**config.mk**
```make
export PLATFORM = ihp-sg13g2
export DESIGN_NAME = running_mean_sched
export DESIGN_NICKNAME = d
export VERILOG_FILES = /design/src/rtl/running_mean_sched_pkg.sv /design/src/rtl/running_mean_sched_rr_arbiter.sv /design/src/rtl/running_mean_sched.sv
export SDC_FILE = /design/constraint.sdc
export NUM_CORES = 1
export LEC_CHECK = 0
export ABC_AREA = 1
export ABC_CLOCK_PERIOD_IN_PS = 1300
export BUFFER_PORTS_ARGS = -buffer_cell sg13g2_buf_2
export CAP_MARGIN = 5
export CORE_ASPECT_RATIO = 0.5
export CORE_UTILIZATION = 35
export DETAILED_ROUTE_END_ITERATION = 8
export PLACE_DENSITY_LB_ADDON = 0.08
export RECOVER_POWER = 50
export SLEW_MARGIN = 25
export SYNTH_ARGS = -nofsm -noshare
export SYNTH_HDL_FRONTEND = slang
export SYNTH_SLANG_ARGS = --single-unit
```
**constraint.sdc**
```tcl
create_clock -name clk -period 1.3 [get_ports clk]
set_input_delay 0.26 -clock clk [delete_from_list [all_inputs] [get_ports clk]]
set_output_delay 0.26 -clock clk [all_outputs]
set_load 0.005 [all_outputs]
```
**src/rtl/running_mean_sched_pkg.sv**
```systemverilog
// Shared definitions for the running_mean scheduler: FSM state encoding,
// channel-ID width helper and default timing constants.
package rmean_pkg;

  typedef enum logic [2:0] {
    S_IDLE   = 3'd0,
    S_STREAM = 3'd1,
    S_DRAIN  = 3'd2,
    S_RESULT = 3'd3,
    S_CLEAR  = 3'd4
  } rmean_sched_state_t;

  localparam int RMEAN_CLEAR_CYCLES_DEF  = 2;
  localparam int RMEAN_DRAIN_TIMEOUT_DEF = 32;

  // Width of a channel index; never narrower than one bit.
  function automatic int ch_id_width(input int num_ch);
    return (num_ch <= 2) ? 1 : $clog2(num_ch);
  endfunction

endpackage

```
**src/rtl/running_mean_sched_rr_arbiter.sv**
```systemverilog
// Combinational round-robin arbiter: grants the first requester at or after
// the pointer, wrapping from NUM_CH-1 back to 0.
module rr_arbiter
  import rmean_pkg::*;
#(
  parameter int  NUM_CH = 4,
  localparam int CH_W   = ch_id_width(NUM_CH)
) (
  input  logic [NUM_CH-1:0] req_i,
  input  logic [CH_W-1:0]   ptr_i,
  output logic [NUM_CH-1:0] gnt_o,
  output logic [CH_W-1:0]   gnt_idx_o
);

  // Scan upward from the pointer and keep the first active request.
  always_comb begin
    int          j;
    logic [CH_W-1:0] idx;
    logic        found;
    gnt_o     = '0;
    gnt_idx_o = '0;
    found     = 1'b0;
    j         = 0;
    idx       = '0;
    for (int k = 0; k < NUM_CH; k++) begin
      j = int'(ptr_i) + k;
      if (j >= NUM_CH) j = j - NUM_CH;
      idx = CH_W'(j);
      if (!found && req_i[idx]) begin
        found       = 1'b1;
        gnt_o[idx]  = 1'b1;
        gnt_idx_o   = idx;
      end
    end
  end

endmodule

```
**src/rtl/running_mean_sched.sv**
```systemverilog
// Time-multiplexes one shared running_mean unit among NUM_CH requesters.
// A granted channel streams exactly WINDOW_SIZE samples into the unit, the
// resulting mean is returned tagged with the channel, and the unit is then
// cleared before the next grant.
//
// Optional build macro RMEAN_SCHED_TIMEOUT_EN adds a res_err output and a
// DRAIN watchdog; without it DRAIN waits for the unit indefinitely.
//
// state    | meaning
// ---------+----------------------------------------------------------
// S_IDLE   | no owner; arbitrate among req_valid
// S_STREAM | owner streams samples, forwarded one cycle after handshake
// S_DRAIN  | window complete; wait for the unit's mean
// S_RESULT | hold res_valid/res_data/res_ch until res_ready
// S_CLEAR  | hold mu_clear_n low for CLEAR_CYCLES cycles
module running_mean_sched
  import rmean_pkg::*;
#(
  parameter int  DATA_WIDTH    = 16,
  parameter int  WINDOW_SIZE   = 8,
  parameter int  NUM_CH        = 4,
  parameter int  CLEAR_CYCLES  = RMEAN_CLEAR_CYCLES_DEF,
  parameter int  DRAIN_TIMEOUT = RMEAN_DRAIN_TIMEOUT_DEF,
  localparam int CH_W          = ch_id_width(NUM_CH)
) (
  input  logic                         clk,
  input  logic                         rst_n,
  input  logic [NUM_CH-1:0]            req_valid,
  input  logic [NUM_CH*DATA_WIDTH-1:0] req_data,
  output logic [NUM_CH-1:0]            req_ready,
  output logic [DATA_WIDTH-1:0]        mu_data_in,
  output logic                         mu_valid_in,
  input  logic [DATA_WIDTH-1:0]        mu_mean_out,
  input  logic                         mu_valid_out,
  output logic                         mu_clear_n,
  output logic                         res_valid,
  input  logic                         res_ready,
  output logic [DATA_WIDTH-1:0]        res_data,
  output logic [CH_W-1:0]              res_ch
`ifdef RMEAN_SCHED_TIMEOUT_EN
  ,
  output logic                         res_err
`endif
);

  localparam int CNT_W = $clog2(WINDOW_SIZE + 1);
  localparam int CLR_W = (CLEAR_CYCLES > 1) ? $clog2(CLEAR_CYCLES) : 1;

  rmean_sched_state_t state_q, state_d;
  logic [CH_W-1:0]       owner_q, owner_d;
  logic [CH_W-1:0]       ptr_q, ptr_d;
  logic [CNT_W-1:0]      cnt_q, cnt_d;
  logic [CLR_W-1:0]      clr_cnt_q, clr_cnt_d;
  logic [DATA_WIDTH-1:0] mu_data_q, mu_data_d;
  logic                  mu_valid_q, mu_valid_d;
  logic [DATA_WIDTH-1:0] res_data_q, res_data_d;
  logic [CH_W-1:0]       res_ch_q, res_ch_d;

`ifdef RMEAN_SCHED_TIMEOUT_EN
  localparam int TMO_W = (DRAIN_TIMEOUT > 1) ? $clog2(DRAIN_TIMEOUT) : 1;
  logic [TMO_W-1:0]      tmo_cnt_q, tmo_cnt_d;
  logic                  res_err_q, res_err_d;
`endif

  logic [NUM_CH-1:0]     gnt_oh;
  logic [CH_W-1:0]       gnt_idx;
  logic                  gnt_any;
  logic [DATA_WIDTH-1:0] own_data;
  logic                  own_valid;
  logic                  hs;

  rr_arbiter #(
    .NUM_CH (NUM_CH)
  ) u_arb (
    .req_i     (req_valid),
    .ptr_i     (ptr_q),
    .gnt_o     (gnt_oh),
    .gnt_idx_o (gnt_idx)
  );

  assign gnt_any = |gnt_oh;

  // Select the owner's request lane and drive its ready while streaming.
  always_comb begin
    own_data  = '0;
    own_valid = 1'b0;
    req_ready = '0;
    for (int i = 0; i < NUM_CH; i++) begin
      if (owner_q == CH_W'(i)) begin
        own_data  = req_data[i*DATA_WIDTH +: DATA_WIDTH];
        own_valid = req_valid[i];
        if (state_q == S_STREAM) req_ready[i] = 1'b1;
      end
    end
  end

  assign hs = (state_q == S_STREAM) && own_valid;

  // Next-state and datapath updates for the scheduler FSM.
  always_comb begin
    state_d    = state_q;
    owner_d    = owner_q;
    ptr_d      = ptr_q;
    cnt_d      = cnt_q;
    clr_cnt_d  = clr_cnt_q;
    mu_data_d  = mu_data_q;
    mu_valid_d = 1'b0;
    res_data_d = res_data_q;
    res_ch_d   = res_ch_q;
`ifdef RMEAN_SCHED_TIMEOUT_EN
    tmo_cnt_d  = tmo_cnt_q;
    res_err_d  = res_err_q;
`endif
    unique case (state_q)
      S_IDLE: begin
        if (gnt_any) begin
          owner_d = gnt_idx;
          cnt_d   = '0;
          state_d = S_STREAM;
        end
      end
      S_STREAM: begin
        if (hs) begin
          mu_data_d  = own_data;
          mu_valid_d = 1'b1;
          cnt_d      = cnt_q + 1'b1;
          if (cnt_q == CNT_W'(WINDOW_SIZE - 1)) begin
            state_d = S_DRAIN;
`ifdef RMEAN_SCHED_TIMEOUT_EN
            tmo_cnt_d = TMO_W'(DRAIN_TIMEOUT - 1);
`endif
          end
        end
      end
      S_DRAIN: begin
        if (mu_valid_out) begin
          res_data_d = mu_mean_out;
          res_ch_d   = owner_q;
          state_d    = S_RESULT;
`ifdef RMEAN_SCHED_TIMEOUT_EN
          res_err_d  = 1'b0;
`endif
        end
`ifdef RMEAN_SCHED_TIMEOUT_EN
        else if (tmo_cnt_q == '0) begin
          res_data_d = '0;
          res_ch_d   = owner_q;
          res_err_d  = 1'b1;
          state_d    = S_RESULT;
        end else begin
          tmo_cnt_d = tmo_cnt_q - 1'b1;
        end
`endif
      end
      S_RESULT: begin
        if (res_ready) begin
          state_d   = S_CLEAR;
          clr_cnt_d = CLR_W'(CLEAR_CYCLES - 1);
          ptr_d     = (owner_q == CH_W'(NUM_CH - 1)) ? '0 : owner_q + 1'b1;
        end
      end
      S_CLEAR: begin
        if (clr_cnt_q == '0) state_d = S_IDLE;
        else                 clr_cnt_d = clr_cnt_q - 1'b1;
      end
      default: state_d = S_IDLE;
    endcase
  end

  // State and datapath registers; reset aborts any burst in flight.
  always_ff @(posedge clk or negedge rst_n) begin
    if (!rst_n) begin
      state_q    <= S_IDLE;
      owner_q    <= '0;
      ptr_q      <= '0;
      cnt_q      <= '0;
      clr_cnt_q  <= '0;
      mu_data_q  <= '0;
      mu_valid_q <= 1'b0;
      res_data_q <= '0;
      res_ch_q   <= '0;
`ifdef RMEAN_SCHED_TIMEOUT_EN
      tmo_cnt_q  <= '0;
      res_err_q  <= 1'b0;
`endif
    end else begin
      state_q    <= state_d;
      owner_q    <= owner_d;
      ptr_q      <= ptr_d;
      cnt_q      <= cnt_d;
      clr_cnt_q  <= clr_cnt_d;
      mu_data_q  <= mu_data_d;
      mu_valid_q <= mu_valid_d;
      res_data_q <= res_data_d;
      res_ch_q   <= res_ch_d;
`ifdef RMEAN_SCHED_TIMEOUT_EN
      tmo_cnt_q  <= tmo_cnt_d;
      res_err_q  <= res_err_d;
`endif
    end
  end

  assign mu_data_in  = mu_data_q;
  assign mu_valid_in = mu_valid_q;
  assign mu_clear_n  = (state_q != S_CLEAR);
  assign res_valid   = (state_q == S_RESULT);
  assign res_data    = res_data_q;
  assign res_ch      = res_ch_q;
`ifdef RMEAN_SCHED_TIMEOUT_EN
  assign res_err     = res_err_q;
`endif

endmodule

```
==> flow_metrics.env <==
export IMPL_setup_tns_final_ns=-0.499
export IMPL_finalNonFillerCells=483
export IMPL_clk_pin_slew_ns=0.03
export IMPL_fin_ws_ns=-0.0921
export IMPL_drv_slew=0
export IMPL_cp_required_ns=1.35
export IMPL_clock_skew_ns=0.00264
export IMPL_vias=2641
export IMPL_dieArea_um2=22900
export IMPL_slowest_stage="dfrbpq_2"
export IMPL_synth_commonest_cells="47 x dfrbpq_1, 44 x nand2_1, 34 x a22oi_1"
export IMPL_cts_buffers=9
export IMPL_violations="negative setup slack"
export IMPL_yosysMostFrequentCell="dfrbpq_1"
export IMPL_rows=21
export IMPL_clock_path_buffers=2
export IMPL_routed_wl_um=12400
export IMPL_cp_max_fo=8
export IMPL_antenna_found_initial=0
export IMPL_reg2reg_from="ptr_q[0]"
export IMPL_die_x_um=197
export IMPL_grt_pass1_vias=2803
export IMPL_timing_critical_path_mode_cell="nand2_2"
export IMPL_core_um2=12800
export IMPL_cp_endpoint="owner_q[0]"
export IMPL_fmax_mhz=718
export IMPL_grt_pass1_wl_um=18800
export IMPL_p_leak_nw=427
export IMPL_cp_cell_sequence="buf_8, xnor2_1, nand2_2, nand2_2, nand3b_1, nand2_2, nand2_1, nor2b_2, nand2_2, nand2_2, buf_8, o21ai_1"
export IMPL_die_h_um=116
export IMPL_clk_latency_ns=0.17
export IMPL_status="complete, but fails checks"
export IMPL_post_route_period_util_pct=107
export IMPL_grt_total_usage_pct=7.10
export IMPL_drv_fanout=0
export IMPL_netlist_instances=286
export IMPL_post_synth_top_area_cell="dfrbpq_1"
export IMPL_min_path_type="primary input to register"
export IMPL_drt_first_pass_iters=4
export IMPL_fin_crit_ns=1.39
export IMPL_r2r_slack_ns=-0.09
export IMPL_startpoint="ptr_q[0]"
export IMPL_maxCapViolations=0
export IMPL_start_util_pct=35.9
export IMPL_utilization_pct=51.4
export IMPL_n_antenna_cell=0
export IMPL_grt_overflow=0
export IMPL_start_kind="register"
export IMPL_tightest_slew_ns=0.263
export IMPL_critPathArrivalTime_ns=1.44
export IMPL_dp_cells=466
export IMPL_cpPeakStageDelay_ns=0.24
export IMPL_avgSynthCellArea_um2=16.1
export IMPL_power_density_nw_per_um2=1060
export IMPL_place_hpwl_um=10400
export IMPL_rr_endpoint="owner_q[0]"
export IMPL_yosys_register_bits=47
export IMPL_cts_tree="done"
export IMPL_syn_nets=374
export IMPL_rsz0062_at_grt="yes"
export IMPL_grt_max_degree=9
export IMPL_root_buffer="buf_8"
export IMPL_synth_flop_cell="dfrbpq_1"
export IMPL_fin_nets=572
export IMPL_io_pins=129
export IMPL_ir_drop_mv=12.7
export IMPL_ys_types=24
export IMPL_ant_nets=0
export IMPL_syn_to_final_growth_pct=43.2
export IMPL_cts_htree_levels=3
export IMPL_port_buffers=128
export IMPL_cts_sinks=47
export IMPL_yosysWarnings=1
export IMPL_end_kind="register"
export IMPL_routedWlPerCell_um=25.8
export IMPL_finalSetupViolations=9
export IMPL_taps=0
export IMPL_drt_initial_drc_count=100
export IMPL_synthTopCellsByArea="dfrbpq_1 50%, a22oi_1 8.0%, nand2_1 6.9%"
export IMPL_finalWeightedCongestion=0.473
export IMPL_drive_gt1_share_pct=36.0
export IMPL_yosysTopAreaCellShare_pct=50.0
export IMPL_slew_headroom_pct=89.5
export IMPL_remaining_drc_errors=0
export IMPL_final_hold_viol_count=0
export IMPL_worstSetupPathType="register to register"
export IMPL_ff2ff_path_depth=12
export IMPL_num_fill_cells=781
export IMPL_syn_area_um2=4610
export IMPL_ys_seq_area_share_pct=50.0
export IMPL_viasPerCell=5.47
export IMPL_cts_hold_buffers=0
kinds of logic after synthesis:
| group | synth area share, % |
|---|---|
| flip-flops | 50.0 |
| buffers and inverters | 5.28 |
| multiplexers | 6.30 |
| AND/OR/NAND/NOR | 20.0 |
| XOR/XNOR | 0.315 |
| AO/OA/AOI/OAI | 18.1 |
how the worst min path moves through the flow:
stage	start	endpoint	depth (start not counted)
final	mu_mean_out[15]	res_data[15]	2
after floorplan	res_ch[0]	res_ch[0]	2
after global routing	mu_mean_out[15]	res_data[15]	2
after detailed placement	res_ch[0]	res_ch[0]	2
after global placement	res_ch[0]	res_ch[0]	2
after CTS	mu_mean_out[13]	res_data[13]	2
state kept, by name (all words and copies together), names as in the netlist:
signal,cells
mu_data_in,16
res_data,16
cnt_q,4
state_q,3
owner_q,2
ptr_q,2
res_ch,2
clr_cnt_q,1
mu_valid_in,1
critical path, delay by kind of cell, from the launching register on:
kind / cells / cell delay, ns
AOI/OAI and AO/OA: 1 / 0.08
DFF: 1 / 0.24
and+or+nand+nor: 8 / 0.64
xor gates and xnor gates: 1 / 0.10
buffers and inverters: 2 / 0.22
metal layers:
metal	track usage [%]	routed length, um	vias up
Metal4	0	141	0
Metal3	11.3	5320	33
Metal1	-	-	1440
Metal5	0	0	-
Metal2	17.9	6980	1168
what timing repair did:
| action | 4_1_cts | 5_1_grt |
|---|---|---|
| setup buffers | 4 | 3 |
| setup endpoints to repair | 11 | 12 |
| pin swaps | 2 | 7 |
| resized for setup | 10 | 22 |
| gates cloned | 0 | 0 |
metrics by stage:
stage	setup slack [ns]	total power, mW	hold WS, ns	cell area [um^2]
global placement	-0.0547	5.87	0.285	6250
global route	-0.199	7.43	0.261	6600
detailed placement	-0.108	5.95	0.289	6250
finish	-0.0921	6.97	0.280	6600
CTS	-0.0568	6.92	0.263	6530
floorplan	0.112	4.59	0.276	4610
where the power goes:
group          switching (mW)  total, mW  internal [mW]
Combinational            1.48       2.98           1.51
Clock                   0.355      0.866          0.511
Sequential              0.260       3.12           2.86
Total                    2.09       6.97           4.88
cell type report:
class	instances	area, um^2	area share [%]
timing repair buffer	197	1810	27.4
clock inverter	1	5.44	0.0825
multi-input combinational	203	2120	32.1
sequential	47	2310	35.0
clock buffer	9	212	3.22
inverter	26	152	2.31
layout by cell type (no fill, tap or decap), types with 4 or more instances in the layout:
cell type / count
a21o_1: 16
a21oi_1: 21
a22oi_1: 34
buf_1: 71
buf_2: 114
buf_8: 18
dfrbpq_1: 45
inv_1: 23
mux2_1: 16
nand2_1: 31
nand2_2: 24
nand3_1: 16
nor2_1: 11
nor2_2: 6
nor2b_1: 4
nor3_1: 5
o21ai_1: 8
(Power assumes the default switching activity.)
